$ cat config.mk
export PLATFORM = ihp-sg13g2
export DESIGN_NAME = stg4ma
export DESIGN_NICKNAME = d
export VERILOG_FILES = /design/src/rtl/stg4ma.sv
export SDC_FILE = /design/constraint.sdc
export NUM_CORES = 1
export LEC_CHECK = 0
export BUFFER_PORTS_ARGS = -buffer_cell sg13g2_buf_2
export CAP_MARGIN = 20
export CORE_UTILIZATION = 56
export CTS_CLUSTER_SIZE = 8
export DETAILED_ROUTE_END_ITERATION = 10
export GPL_TIMING_DRIVEN = 1
export PLACE_DENSITY = 0.95
export SLEW_MARGIN = 20
export SYNTH_ARGS = -nofsm -noshare
export SYNTH_HDL_FRONTEND = slang
export SYNTH_SLANG_ARGS = --single-unit
$ cat constraint.sdc
create_clock -name iw_clk -period 2.9 [get_ports iw_clk]
set_clock_uncertainty 0.2 [all_clocks]
set_input_delay 0.87 -clock iw_clk [delete_from_list [all_inputs] [get_ports iw_clk]]
set_output_delay 0.87 -clock iw_clk [all_outputs]
set_load 0.02 [all_outputs]
$ cat src/rtl/stg4ma.sv
// stg4ma: memory-access stage between execute and write-back.
// ALU ops pass in one cycle; LD/ST hold upstream until data memory acks.
package stg4ma_pkg;
    localparam int SIZE_ADDR   = 24;
    localparam int SIZE_DATA   = 24;
    localparam int SIZE_OPC    = 5;
    localparam int SIZE_TGT_GP = 4;
    localparam int SIZE_TGT_SR = 2;

    localparam logic [SIZE_OPC-1:0] OPC_M_LD = 5'h10;
    localparam logic [SIZE_OPC-1:0] OPC_M_ST = 5'h11;
endpackage

module stg4ma
    import stg4ma_pkg::*;
#(
    parameter int ADDR_W = SIZE_ADDR,
    parameter int DATA_W = SIZE_DATA,
    parameter int OPC_W  = SIZE_OPC
) (
    input  logic                   iw_clk,
    input  logic                   iw_rst_n,
    input  logic [ADDR_W-1:0]      iw_pc,
    input  logic [DATA_W-1:0]      iw_instr,
    input  logic [OPC_W-1:0]       iw_opc,
    input  logic [SIZE_TGT_GP-1:0] iw_tgt_gp,
    input  logic [SIZE_TGT_SR-1:0] iw_tgt_sr,
    input  logic [DATA_W-1:0]      iw_result,
    input  logic [DATA_W-1:0]      iw_st_data,
    output logic                   ow_stall,
    output logic                   ow_mem_req,
    output logic                   ow_mem_we,
    output logic [ADDR_W-1:0]      ow_mem_addr,
    output logic [DATA_W-1:0]      ow_mem_wdata,
    input  logic                   iw_mem_ack,
    input  logic [DATA_W-1:0]      iw_mem_rdata,
    output logic [ADDR_W-1:0]      ow_pc,
    output logic [DATA_W-1:0]      ow_instr,
    output logic [OPC_W-1:0]       ow_opc,
    output logic [SIZE_TGT_GP-1:0] ow_tgt_gp,
    output logic [SIZE_TGT_SR-1:0] ow_tgt_sr,
    output logic [DATA_W-1:0]      ow_result
);

    typedef enum logic {
        S_IDLE,
        S_WAIT
    } state_t;

    localparam logic [OPC_W-1:0] LD = OPC_W'(OPC_M_LD);
    localparam logic [OPC_W-1:0] ST = OPC_W'(OPC_M_ST);

    state_t                 state;
    logic [ADDR_W-1:0]      hold_pc;
    logic [DATA_W-1:0]      hold_instr;
    logic [OPC_W-1:0]       hold_opc;
    logic [SIZE_TGT_GP-1:0] hold_tgt_gp;
    logic [SIZE_TGT_SR-1:0] hold_tgt_sr;
    logic [ADDR_W-1:0]      hold_addr;
    logic [DATA_W-1:0]      hold_wdata;
    logic                   hold_we;
    logic                   is_mem;
    logic                   busy;

    assign is_mem = (iw_opc == LD) || (iw_opc == ST);
    assign busy   = (state == S_WAIT);

    // Hold registers keep stale values after ack, so gate the bus in IDLE.
    assign ow_stall     = busy;
    assign ow_mem_req   = busy;
    assign ow_mem_we    = busy & hold_we;
    assign ow_mem_addr  = busy ? hold_addr : '0;
    assign ow_mem_wdata = busy ? hold_wdata : '0;

    always_ff @(posedge iw_clk or negedge iw_rst_n) begin
        if (!iw_rst_n) begin
            state       <= S_IDLE;
            hold_pc     <= '0;
            hold_instr  <= '0;
            hold_opc    <= '0;
            hold_tgt_gp <= '0;
            hold_tgt_sr <= '0;
            hold_addr   <= '0;
            hold_wdata  <= '0;
            hold_we     <= 1'b0;
            ow_pc       <= '0;
            ow_instr    <= '0;
            ow_opc      <= '0;
            ow_tgt_gp   <= '0;
            ow_tgt_sr   <= '0;
            ow_result   <= '0;
        end else begin
            unique case (state)
                S_IDLE: begin
                    if (is_mem) begin
                        hold_pc     <= iw_pc;
                        hold_instr  <= iw_instr;
                        hold_opc    <= iw_opc;
                        hold_tgt_gp <= iw_tgt_gp;
                        hold_tgt_sr <= iw_tgt_sr;
                        hold_addr   <= iw_result[ADDR_W-1:0];
                        hold_wdata  <= iw_st_data;
                        hold_we     <= (iw_opc == ST);
                        ow_pc       <= '0;
                        ow_instr    <= '0;
                        ow_opc      <= '0;
                        ow_tgt_gp   <= '0;
                        ow_tgt_sr   <= '0;
                        ow_result   <= '0;
                        state       <= S_WAIT;
                    end else begin
                        ow_pc     <= iw_pc;
                        ow_instr  <= iw_instr;
                        ow_opc    <= iw_opc;
                        ow_tgt_gp <= iw_tgt_gp;
                        ow_tgt_sr <= iw_tgt_sr;
                        ow_result <= iw_result;
                    end
                end
                S_WAIT: begin
                    if (iw_mem_ack) begin
                        ow_pc     <= hold_pc;
                        ow_instr  <= hold_instr;
                        ow_opc    <= hold_opc;
                        ow_tgt_gp <= hold_tgt_gp;
                        ow_tgt_sr <= hold_tgt_sr;
                        // Stores report their address back to write-back.
                        ow_result <= hold_we ? DATA_W'(hold_addr)
                                             : iw_mem_rdata;
                        state     <= S_IDLE;
                    end else begin
                        ow_pc     <= '0;
                        ow_instr  <= '0;
                        ow_opc    <= '0;
                        ow_tgt_gp <= '0;
                        ow_tgt_sr <= '0;
                        ow_result <= '0;
                    end
                end
                default: state <= S_IDLE;
            endcase
        end
    end

endmodule

# [Word-level counts from Yosys, hierarchy flattened]
# Cells that the tools add are included.
[word_totals] register_bits=192 latch_bits=0 ramBits=0 rom_bits=0 in_bits=134 out_inout_bits=134 wordCells=45 memories=0
[classes] addsub=0 multipliers=0 n_div=0 order_cmp=0 eq_ne=2 n_shift=0 mux=24 n_bitwise=2 n_reduce_logical=2
[ops] op="two-way mux 24 bit" count=9
[ops] op="case mux 24 bit (2 select lines)" count=3
[ops] op="== test 5 bit, second input constant" count=2
[ops] op="two-way mux 5 bit" count=2
[ops] op="case mux 5 bit (2 select lines)" count=1
[ops] op="two-way mux 4 bit" count=2
[ops] op="case mux 4 bit (2 select lines)" count=1
[ops] op="two-way mux 2 bit" count=2
[ops] op="case mux 2 bit (2 select lines)" count=1
[ops] op="two-way mux 1 bit" count=2
[ops] op="case mux 1 bit (2 select lines)" count=1
[ops] op="AND reduction 2 bit" count=1
[ops] op="AND 1 bit" count=1
[ops] op="logical OR 1 bit" count=1
[ops] op="NOT 1 bit" count=1

# [Depth between registers and ports, before layout]
# Gate-level depths: netlist of the first run.
[depth] word_depth=4 depth_mapped=7 depth_no_buf=3

# [Worst setup path before layout of the first run]
# No wires, ideal clock.
[synth_timing] path_kind="input to register" from="input iw_opc[4]" to="register hold_pc[10]" arrival_time_ps=1531 slack_ps=1047 path_stages=6 path_buffers=3 cell_sequence="nor2b_2 -> and3_2 -> buf_16 -> buf_16 -> buf_16 -> mux2_1"
[synth_via] elab_chain_cells=3 elab_cells_between_ends=4 classes_between="eq/ne (2); reduce/logical (2)"
[synth_lines] element="from (decl)" line="25" rtl="input logic [OPC_W-1:0] iw_opc,"
[synth_lines] element="== test 5 bit" line="65" rtl="assign is_mem = (iw_opc == LD) || (iw_opc == ST);"
[synth_lines] element="logical OR 1 bit *" line="65"
[synth_lines] element="AND reduction 2 bit (no source line) *"
[synth_lines] element="to (signal assigned)" line="96" rtl="hold_pc <= iw_pc;"
[synth_lines] element="to (decl)" line="54" rtl="logic [ADDR_W-1:0] hold_pc;"
# Every way passes the cells marked *; elsewhere a longest branch is shown, timed or not.
# A chain may end at the register's enable or synchronous reset.

# [Worst setup path after layout of the first run]
[layout_timing] from="register state, in the netlist ow_mem_req" to="output ow_mem_wdata[5]"
[layout_via] elab_chain_cells=1
[layout_lines] element="from (decl)" line="53" rtl="state_t state;"
[layout_lines] element="from (signal assigned)" line="77" rtl="state <= S_IDLE;"
[layout_lines] element="from (signal assigned)" line="110" rtl="state <= S_WAIT;"
[layout_lines] element="from (signal assigned)" line="130" rtl="state <= S_IDLE;"
[layout_lines] element="two-way mux 24 bit" line="73" rtl="assign ow_mem_wdata = busy ? hold_wdata : '0;"
[layout_lines] element="to (decl)" line="34" rtl="output logic [DATA_W-1:0] ow_mem_wdata,"
# Every way passes these cells.

==> results of run 1 <==
[cell families after synthesis]
| kind of cell | after synthesis | synth area share |
|---|---|---|
| buffers and inverters | 103 | 0.06567 |
| AO/OA/AOI/OAI | 109 | 0.07368 |
| flip-flops | 192 | 0.6387 |
| AND/OR/NAND/NOR | 166 | 0.09278 |
| multiplexers | 104 | 0.1291 |
[registers in the layout, indices dropped and copies added (netlist names), 5 cells and up]
name,count
ow_result,24
ow_pc,24
hold_wdata,24
hold_instr,24
hold_pc,24
ow_instr,24
hold_opc,5
hold_addr,24
ow_opc,5
[stage by stage]
step | instances | power [W] | hold slack, ns
after floorplan | 674 | 0.006633 | 0.05536
after global placement | 993 | 0.007484 | 0.06584
after detailed placement | 993 | 0.007566 | 0.07362
after CTS | 1042 | 0.01002 | 0.08232
after global routing | 1042 | 0.01035 | 0.08898
final | 1042 | 0.009989 | 0.07927
[worst max-delay path by stage]
stage | start | to | slack [ns] | cells past startpoint
5_1_grt | ow_mem_req | ow_mem_wdata[23] | 0.29 | 5
3_3_place_gp | iw_opc[4] | hold_instr[20] | 0.59 | 6
4_1_cts | ow_mem_req | ow_mem_wdata[5] | 0.39 | 5
3_5_place_dp | iw_opc[4] | hold_instr[21] | 0.57 | 6
6_report | ow_mem_req | ow_mem_wdata[5] | 0.43 | 5
2_1_floorplan | iw_opc[4] | hold_pc[10] | 1.05 | 6
[final cells by class]
class	instances	area (sq um)
sequential	192	9406
timing repair buffer	362	3128
inverter	60	326.6
clock buffer	49	1504
multi-input combinational	379	4353
fill	1017	6964
[cells in the mapped netlist]
cell type | instances | share of area
and2_1 | 50 | 0.031
nor2b_1 | 3 | 0.0018
buf_16 | 4 | 0.012
buf_1 | 20 | 0.0099
nand2b_1 | 24 | 0.015
buf_8 | 9 | 0.014
nand2_1 | 81 | 0.040
a21oi_1 | 24 | 0.015
inv_1 | 60 | 0.022
mux2_2 | 8 | 0.011
buf_4 | 2 | 0.0020
o21ai_1 | 59 | 0.036
and3_2 | 1 | 0.00086
nor2_2 | 1 | 0.00074
dfrbpq_1 | 192 | 0.64
or2_1 | 1 | 0.00062
nor2_1 | 1 | 0.00049
a21o_1 | 25 | 0.022
a21oi_2 | 1 | 0.00099
nand3_1 | 3 | 0.0018
nor2b_2 | 1 | 0.00086
buf_2 | 8 | 0.0049
mux2_1 | 96 | 0.12
[cell usage in the layout, fill, tap and decap left out, drive strengths merged, types with 2 or more instances in the layout]
master,count
buf,411
dfrbpq,192
mux2,104
nand2,81
inv,60
o21ai,59
and2,50
a21o,25
a21oi,25
nand2b,24
nor2b,4
nand3,3
nor2,2
[per-layer routing]
layer / vias up / track usage / wire [um]
Metal5: - / 0 / 20
Metal1: 3090 / - / -
Metal4: 3 / 0 / 683
Metal3: 130 / 0.1689 / 14380
Metal2: 2696 / 0.2662 / 16350
[power groups by stage]
stage	combinational [W]	clock [W]	sequential (W)
floorplan	0.00113	0	0.00550
global placement	0.00212	0	0.00537
detailed placement	0.00219	0	0.00538
CTS	0.00221	0.00244	0.00537
global route	0.00236	0.00254	0.00544
finish	0.00220	0.00242	0.00537
==> metrics.md, run 1 <==
| Metric | Value |
|---|---|
| Outcome | `complete, but fails checks` |
| Failing checks | `max-fanout violations` |
| Most used cell, CP | `buf_1` |
| Via count | `5,919` |
| Area post-placement | `17,210 sq um` |
| Critical Path Max Stage Delay | `0.27 ns` |
| Hold crit path type | `flip-flop to flip-flop` |
| Die Wd | `197.2 um` |
| Hold-fix buffer count after cts | `0` |
| Global Route Usage Sum | `0.1062` |
| Leakage Power | `606.5 nW` |
| Vias in the first global route | `6,149` |
| Seq/Total Area, Yosys | `0.6387` |
| Max VDD drop | `6.167 mV` |
| Critical-path cell list | `buf_1 -> buf_1 -> buf_1 -> and2_1 -> buf_2` |
| Unrepaired setup endpoints after global routing | `no` |
| Slew @ Worst Pin | `0.2481 ns` |
| CTS H-Tree Depth | `5` |
| Final WS setup | `0.4290 ns` |
| Final WL | `31.44 mm` |
| Std cell rows | `42` |
| Die ar. | `38,870 sq um` |
| Fin util | `0.7288` |
| DR pass1 iterations | `5` |
| CTS tree | `done` |
| Initial DRC count | `340` |
| FF-to-FF path depth | `6` |
| Hold_sp | `hold_opc[1]` |
| R2R setup slack | `1.19 ns` |
| Setup WS pre-CTS | `0.5707 ns` |
| Synth cell types | `23` |
| HPWL after DPL | `24.20 mm` |
| Layout area overhead | `27.11%` |
| Cell Int Power | `0.007664 W` |
| FF-to-FF End | `hold_instr[21]` |
| Num CTS Buffers | `49` |
| RR Startpoint | `ow_mem_req` |
| Final hold violations | `0` |
| Clock network power share | `0.242` |
| Antenna violations before repair | `0` |
| Mapped Cells | `674` |
| NetSw | `0.002324 W` |
| Worst Path Arrival | `1.40 ns` |
| I/O Pins | `268` |
| Drt wl/cell | `30.17 um` |
| PortBufs | `267` |
| CP top delay family | `buffers and inverters` |
| Post-CTS resize count | `0` |
| Largest net degree at the start of global routing | `17` |
| Crit Path Class | `flip-flop to output port` |
| Relative slew slack | `0.9010` |
| Max-cap violations | `0` |
| Worst EP required | `1.83 ns` |
| Root buf cell | `buf_8` |
| Share of layout cells above drive strength 1 | `0.3205` |
| PwrDens | `533.7 nW/um^2` |
| Post-synth net total | `808` |
| Number of diodes | `0` |
| Crit path buf inv count | `4` |
| Crit start category | `flip-flop` |
| Clk sink count | `192` |
| Final Cell Area | `18,720 sq um` |
| Pins over their fanout limit | `1` |
| # setup viols final | `0` |
| Post-DRT Antenna Nets | `0` |
| Initial Util | `0.5734` |
| First-pass GRT wire length | `46.60 mm` |
| Die Height | `197.2 um` |
| Combinational fraction of design power | `0.220` |
| Tapcell count | `0` |
| CTS Buffer Depth | `3` |
| Via density | `5.680` |
| Syn. warnings | `1` |
| Top achievable clock speed | `404.7 MHz` |
| Worst skew pair latency | `0.37 ns` |
| Sum Neg Setup Slack | `0 ns` |
| Post-Syn Area | `14,730 sq um` |
| Sequential power share | `0.538` |
| Slew Limit Fails | `0` |
| #FFs+latches synth | `192` |
| Setup bufs post-CTS | `0` |
| DRC errors left | `0` |
| Sw Share | `0.2327` |
| Final Cycle Share | `0.8521` |
| GPL Wtd Cong | `0.5514` |
| Minimum clock period | `2.471 ns` |
| Grt ovf | `0` |
| Hold EP | `hold_opc[1]` |
| Crit-path max FO | `8` |
| Crit. End Element | `output port` |
| Hold Path Cell Cnt | `1` |
| Slowest stage cell, crit path | `dfrbpq_1` |
| CTS clk-pin slew, worst paths | `0.03 ns` |
| Syn avg cell area | `21.85 sq um` |
| Core area | `25,680 sq um` |
| Layout Nets | `1,178` |
Note: power is estimated with default switching activity, not from simulation.
==> inputs of run 2 (changes only) <==
CORE_UTILIZATION = 52   (was 56)
PLACE_DENSITY = 0.93   (was 0.95)
clock period = 2.51 ns   (was 2.9 ns; I/O delays follow)
==> run 2 against run 1 <==
Against the previous run: sequential power up 15%; utilization down 5.7 points; die area up 6.3%; the flow still finishes with violations (max-fanout violations); worst setup slack worse by 0.19 ns; combinational power up 17%; first-iteration DRC count fell by 31%; sequential cell count unchanged; count of clock-buffer cells in the layout unchanged.
==> metrics.md, run 2 (synthesis gave the netlist of run 1 again) <==
| Metric | Value |
|---|---|
| Hold_sp | `hold_pc[19]` |
| Cell Int Power | `0.008869 W (+16%)` |
| Final WL | `31.07 mm (-1.2%)` |
| Max VDD drop | `7.608 mV (+23%)` |
| Final Cycle Share | `0.9060` |
| First-pass GRT wire length | `46.79 mm (+0.40%)` |
| Relative slew slack | `0.8907 (-0.01032)` |
| Vias in the first global route | `6,337 (+3.1%)` |
| Layout area overhead | `27.54%` |
| Crit start category | `flip-flop` |
| Largest net degree at the start of global routing | `17 (unchanged)` |
| Share of layout cells above drive strength 1 | `0.3228 (+0.002290)` |
| Slew @ Worst Pin | `0.2740 ns (+0.02588 ns)` |
| Top achievable clock speed | `439.8 MHz` |
| # setup viols final | `0 (unchanged)` |
| HPWL after DPL | `24.75 mm (+2.3%)` |
| Die ar. | `41,320 sq um (+6.3%)` |
| FF-to-FF End | `hold_instr[8]` |
| Max-cap violations | `0 (unchanged)` |
| NetSw | `0.002673 W (+15%)` |
| GPL Wtd Cong | `0.5767 (+4.6%)` |
| Crit-path max FO | `8 (unchanged)` |
| Crit Path Class | `flip-flop to output port` |
| I/O Pins | `268 (unchanged)` |
| Worst EP required | `1.56 ns (-0.27 ns)` |
| DR pass1 iterations | `4 (-1)` |
| Critical Path Max Stage Delay | `0.23 ns (-0.04 ns)` |
| CTS Buffer Depth | `3 (unchanged)` |
| CTS tree | `done` |
| Via density | `5.606 (-1.3%)` |
| Wl on Metal2 | `15.95 mm (-2.4%)` |
| Unrepaired setup endpoints after global routing | `no` |
| Post-DRT Antenna Nets | `0 (unchanged)` |
| Die Wd | `203.3 um (+3.1%)` |
| CTS H-Tree Depth | `5 (unchanged)` |
| Initial Util | `0.5270 (-0.04639)` |
| Critical-path cell list | `buf_1 -> buf_1 -> buf_1 -> and2_1 -> buf_2` |
| Combinational fraction of design power | `0.222 (+0.002)` |
| Setup bufs post-CTS | `0 (unchanged)` |
| Setup WS pre-CTS | `0.3731 ns (-0.1975 ns)` |
| Pins over their fanout limit | `1 (unchanged)` |
| Sw Share | `0.2316 (-0.001123)` |
| Hold-fix buffer count after cts | `0 (unchanged)` |
| Tapcell count | `0 (unchanged)` |
| Routed wl Metal3 | `14.63 mm (+1.7%)` |
| Sequential power share | `0.536 (-0.002)` |
| Hold EP | `ow_pc[19]` |
| Slew Limit Fails | `0 (unchanged)` |
| Final WS setup | `0.2361 ns (-0.1929 ns)` |
| Initial DRC count | `234 (-31%)` |
| Commonest cells after routing, fill and taps aside | `buf_2, dfrbpq_1, mux2_1` |
| Failing checks | `max-fanout violations` |
| Metal4 WL post-DR | `469 um (-31%)` |
| Crit. End Element | `output port` |
| Antenna violations before repair | `0 (unchanged)` |
| Minimum clock period | `2.274 ns` |
| Leakage Power | `737.5 nW (+22%)` |
| Clock network power share | `0.241 (about the same)` |
| Grt ovf | `0 (unchanged)` |
| Layout Nets | `1,183 (+0.42%)` |
| Worst Path Arrival | `1.32 ns (-0.08 ns)` |
| Outcome | `complete, but fails checks` |
| Core area | `27,940 sq um (+8.8%)` |
| Die Height | `203.3 um (+3.1%)` |
| Std cell rows | `44 (+4.8%)` |
| Crit path buf inv count | `4 (unchanged)` |
| Most common cell after layout, fill and taps aside | `buf_2` |
| Slowest stage cell, crit path | `dfrbpq_1` |
| CTS clk-pin slew, worst paths | `0.03 ns (about the same)` |
| Drt wl/cell | `29.67 um (-1.7%)` |
| CP top delay family | `buffers and inverters` |
| Most used cell, CP | `buf_1` |
| Clk sink count | `192 (unchanged)` |
| R2R setup slack | `0.66 ns (-0.53 ns)` |
| Num CTS Buffers | `49 (unchanged)` |
| Final hold violations | `0 (unchanged)` |
| Worst skew pair latency | `0.36 ns (about the same)` |
| PwrDens | `614.6 nW/um^2 (+15%)` |
| Global Route Usage Sum | `0.09917 (-0.007050)` |
| Hold crit path type | `flip-flop to flip-flop` |
| DRC errors left | `0 (unchanged)` |
| Number of diodes | `0 (unchanged)` |
| RR Startpoint | `ow_mem_req` |
| PortBufs | `267 (unchanged)` |
| Via count | `5,869 (-0.84%)` |
| FF-to-FF path depth | `8 (+2)` |
| Max Used Layer | `Metal5` |
| Sum Neg Setup Slack | `0 ns (unchanged)` |
| Hold Path Cell Cnt | `2 (+1)` |
| Root buf cell | `buf_8` |
| Post-CTS resize count | `0 (unchanged)` |
[run 2: cell type report]
type                       count  area, sq um
multi-input combinational    379         4353
sequential                   192         9406
inverter                      60        326.6
timing repair buffer         367         3192
fill                        1213         9161
clock buffer                  49         1504
[run 2: tightest hold or removal path: stages, from the launching register on]
cell and delay [ns]:
dfrbpq_1 0.17, nand2_1 0.04, o21ai_1 0.04
[run 2: power groups by stage]
stage	Sequential, W	Clock (W)	Combinational [W]
global route	0.00628	0.00294	0.00277
finish	0.00619	0.00278	0.00257
CTS	0.00620	0.00281	0.00258
floorplan	0.00636	0	0.00131
detailed placement	0.00621	0	0.00256
global placement	0.00619	0	0.00248
[run 2: worst max-delay path by stage]
stage                           from         endpoint  slack [ns]  cells past startpoint
after floorplan            iw_opc[4]      hold_pc[10]        0.77                      6
after global placement     iw_opc[4]   hold_tgt_sr[1]        0.42                      6
after detailed placement   iw_opc[4]    hold_addr[14]        0.37                      6
after CTS                 ow_mem_req  ow_mem_addr[17]        0.22                      5
after global routing      ow_mem_req  ow_mem_addr[17]        0.12                      5
final                     ow_mem_req  ow_mem_addr[17]        0.24                      5
[run 2: stage by stage]
step / hold slack [ns] / std cells / area [sq um] / power, W / util
5_1_grt: 0.08511 / 1047 / 18780 / 0.01199 / 0.6721
4_1_cts: 0.08084 / 1047 / 18780 / 0.01159 / 0.6721
3_3_place_gp: 0.06669 / 998 / 17280 / 0.008674 / 0.6183
3_5_place_dp: 0.07208 / 998 / 17280 / 0.008773 / 0.6183
6_report: 0.08087 / 1047 / 18780 / 0.01154 / 0.6721
2_1_floorplan: 0.05536 / 674 / 14730 / 0.007663 / -
[run 2: layer usage]
layer   up-vias  global-route usage
Metal3       98              0.1656
Metal2     2664              0.2372
Metal1     3105                   -
Metal5        -                   0
Metal4        2            0.001184
==> inputs of run 3 (changes only) <==
clock period = 2.13 ns   (was 2.51 ns; I/O delays follow)
==> run 3 against run 2 <==
Against the previous run: the run still ends with max-fanout violations unresolved; count of clock-buffer cells in the layout unchanged; worst setup slack got worse by 0.12 ns; die area unchanged; clock power up 19%; critical path type unchanged; critical endpoint is now ow_mem_wdata[20]; largest cell class unchanged; highest routed layer unchanged.
==> metrics.md, run 3 (synthesis gave the netlist of run 1 again) <==
| Metric | Value |
|---|---|
| Global Route Usage Sum | `0.1010 (+0.001835)` |
| Sw Share | `0.2342 (+0.002627)` |
| Initial DRC count | `281 (+20%)` |
| Num CTS Buffers | `49 (unchanged)` |
| Hold_sp | `hold_instr[15]` |
| First-pass GRT wire length | `47.23 mm (+0.96%)` |
| Slowest stage cell, crit path | `dfrbpq_2` |
| Root buf cell | `buf_8` |
| Crit start category | `flip-flop` |
| I/O Pins | `268 (unchanged)` |
| Relative slew slack | `0.8968 (+0.006122)` |
| Core area | `27,940 sq um (unchanged)` |
| CTS Buffer Depth | `3 (unchanged)` |
| Max VDD drop | `18.83 mV (+150%)` |
| Top achievable clock speed | `496.0 MHz` |
| RR Startpoint | `ow_mem_req` |
| GPL Wtd Cong | `0.5729 (-0.66%)` |
| Setup bufs post-CTS | `0 (unchanged)` |
| FF-to-FF End | `hold_addr[20]` |
| Share of layout cells above drive strength 1 | `0.3311 (+0.008292)` |
| Die Height | `203.3 um (unchanged)` |
| Slew Limit Fails | `0 (unchanged)` |
| Layout area overhead | `28.28%` |
| CTS tree | `done` |
| Combinational fraction of design power | `0.223 (about the same)` |
| Die Wd | `203.3 um (unchanged)` |
| CTS H-Tree Depth | `5 (unchanged)` |
| Sequential power share | `0.536 (about the same)` |
| Cell Int Power | `0.01047 W (+18%)` |
| Area post-placement | `17,380 sq um (+0.62%)` |
| Layout Nets | `1,190 (+0.59%)` |
| Largest net degree at the start of global routing | `17 (unchanged)` |
| Critical-path cell list | `buf_1 -> buf_1 -> and2_1 -> buf_2` |
| Outcome | `complete, but fails checks` |
| NetSw | `0.003203 W (+20%)` |
| Std cell rows | `44 (unchanged)` |
| Pins over their fanout limit | `1 (unchanged)` |
| Crit. End Element | `output port` |
| Hold Path Cell Cnt | `2 (unchanged)` |
| DRC errors left | `0 (unchanged)` |
| Worst skew pair latency | `0.37 ns (about the same)` |
| Hold EP | `ow_instr[15]` |
| Most used cell, CP | `buf_1` |
| Leakage Power | `738.6 nW (+0.15%)` |
| Initial Util | `0.5270 (unchanged)` |
| Clk sink count | `192 (unchanged)` |
| Post-CTS resize count | `1 (+1)` |
| Drt wl/cell | `29.89 um (+0.74%)` |
| PortBufs | `267 (unchanged)` |
| Routed wl Metal3 | `14.76 mm (+0.91%)` |
| Via density | `5.594 (-0.21%)` |
| HPWL after DPL | `25.19 mm (+1.8%)` |
| Most common cell after layout, fill and taps aside | `buf_2` |
| Via count | `5,896 (+0.46%)` |
| Crit-path max FO | `8 (unchanged)` |
| Number of diodes | `0 (unchanged)` |
| Wl on Metal2 | `16.27 mm (+2.0%)` |
| Commonest cells after routing, fill and taps aside | `buf_2, dfrbpq_1, mux2_1` |
| Grt ovf | `0 (unchanged)` |
| Vias in the first global route | `6,313 (-0.38%)` |
| FF-to-FF path depth | `6 (-2)` |
| R2R setup slack | `0.54 ns (-0.12 ns)` |
| Sum Neg Setup Slack | `0 ns (unchanged)` |
| Tapcell count | `0 (unchanged)` |
| Fillers | `1,196 (-1.4%)` |
| Final Cell Area | `18,890 sq um (+0.58%)` |
| Die ar. | `41,320 sq um (unchanged)` |
| Hold-fix buffer count after cts | `0 (unchanged)` |
| Post-DRT Antenna Nets | `0 (unchanged)` |
| Slew @ Worst Pin | `0.2586 ns (-0.01535 ns)` |
| Minimum clock period | `2.016 ns` |
| Max-cap violations | `0 (unchanged)` |
| Final hold violations | `0 (unchanged)` |
| Final Cycle Share | `0.9466` |
| DR pass1 iterations | `4 (unchanged)` |
| CTS clk-pin slew, worst paths | `0.03 ns (about the same)` |
| Clock network power share | `0.241 (about the same)` |
| Metal4 WL post-DR | `463 um (-1.3%)` |
| Final WL | `31.50 mm (+1.4%)` |
| Hold crit path type | `flip-flop to flip-flop` |
| Crit path from | `ow_mem_req` |
| Critical Path Max Stage Delay | `0.26 ns (+0.03 ns)` |
| Worst EP required | `1.29 ns (-0.27 ns)` |
| Antenna violations before repair | `0 (unchanged)` |
| # setup viols final | `0 (unchanged)` |
| PwrDens | `724.1 nW/um^2 (+18%)` |
| Crit Path Class | `flip-flop to output port` |
| Worst Path Arrival | `1.18 ns (-0.14 ns)` |
| Unrepaired setup endpoints after global routing | `no` |
| Failing checks | `max-fanout violations` |
==> run 3: cell count changes in the layout (fill, tap and decap cells not counted), sizes merged <==
cell  previous run  this run
buf            416       423
==> run 3: cell type report <==
class                      count  area (sq um)  area share
sequential                   192          9408      0.4980
clock buffer                  49          1504     0.07963
inverter                      60         326.6     0.01729
multi-input combinational    379          4353      0.2304
timing repair buffer         374          3299      0.1746
==> run 3: worst max path at each step <==
stage,endpoint,slack (ns),cells past startpoint
detailed placement,hold_addr[20],0.15,6
CTS,ow_mem_wdata[20],0.1,4
finish,ow_mem_wdata[20],0.11,4
global placement,hold_addr[21],0.19,6
global route,ow_mem_wdata[20],0.02,4
floorplan,hold_pc[10],0.51,6
==> run 3: layer usage <==
layer,share of wire,vias up,track usage
Metal5,0.00044,-,0
Metal4,0.015,2,0
Metal3,0.47,107,0.1671
Metal2,0.52,2672,0.2450
Metal1,-,3115,-
==> run 3: power by group through the flow <==
stage	logic (W)	registers [W]	clock network, W
CTS	0.00306	0.00733	0.00333
global route	0.00328	0.00742	0.00347
floorplan	0.00154	0.00749	0
finish	0.00305	0.00733	0.00330
global placement	0.00293	0.00731	0
detailed placement	0.00304	0.00734	0
==> run 3: worst max-delay path: cells and delay by family (launching register included) <==
kind / cells / cell delay [ns]
buffers and inverters: 3 / 0.43
flip-flops: 1 / 0.26
AND/OR/NAND/NOR: 1 / 0.11
==> run 3: per-stage QoR <==
step | hold WS [ns] | instances | total power, W | utilization | setup slack, ns
3_3_place_gp | 0.06480 | 1005 | 0.01025 | 0.6221 | 0.1898
4_1_cts | 0.08091 | 1054 | 0.01371 | 0.6760 | 0.09503
6_report | 0.08211 | 1054 | 0.01368 | 0.6760 | 0.1138
2_1_floorplan | 0.05536 | 674 | 0.009030 | - | 0.5084
3_5_place_dp | 0.07195 | 1005 | 0.01039 | 0.6221 | 0.1456
5_1_grt | 0.08501 | 1054 | 0.01416 | 0.6760 | 0.02492
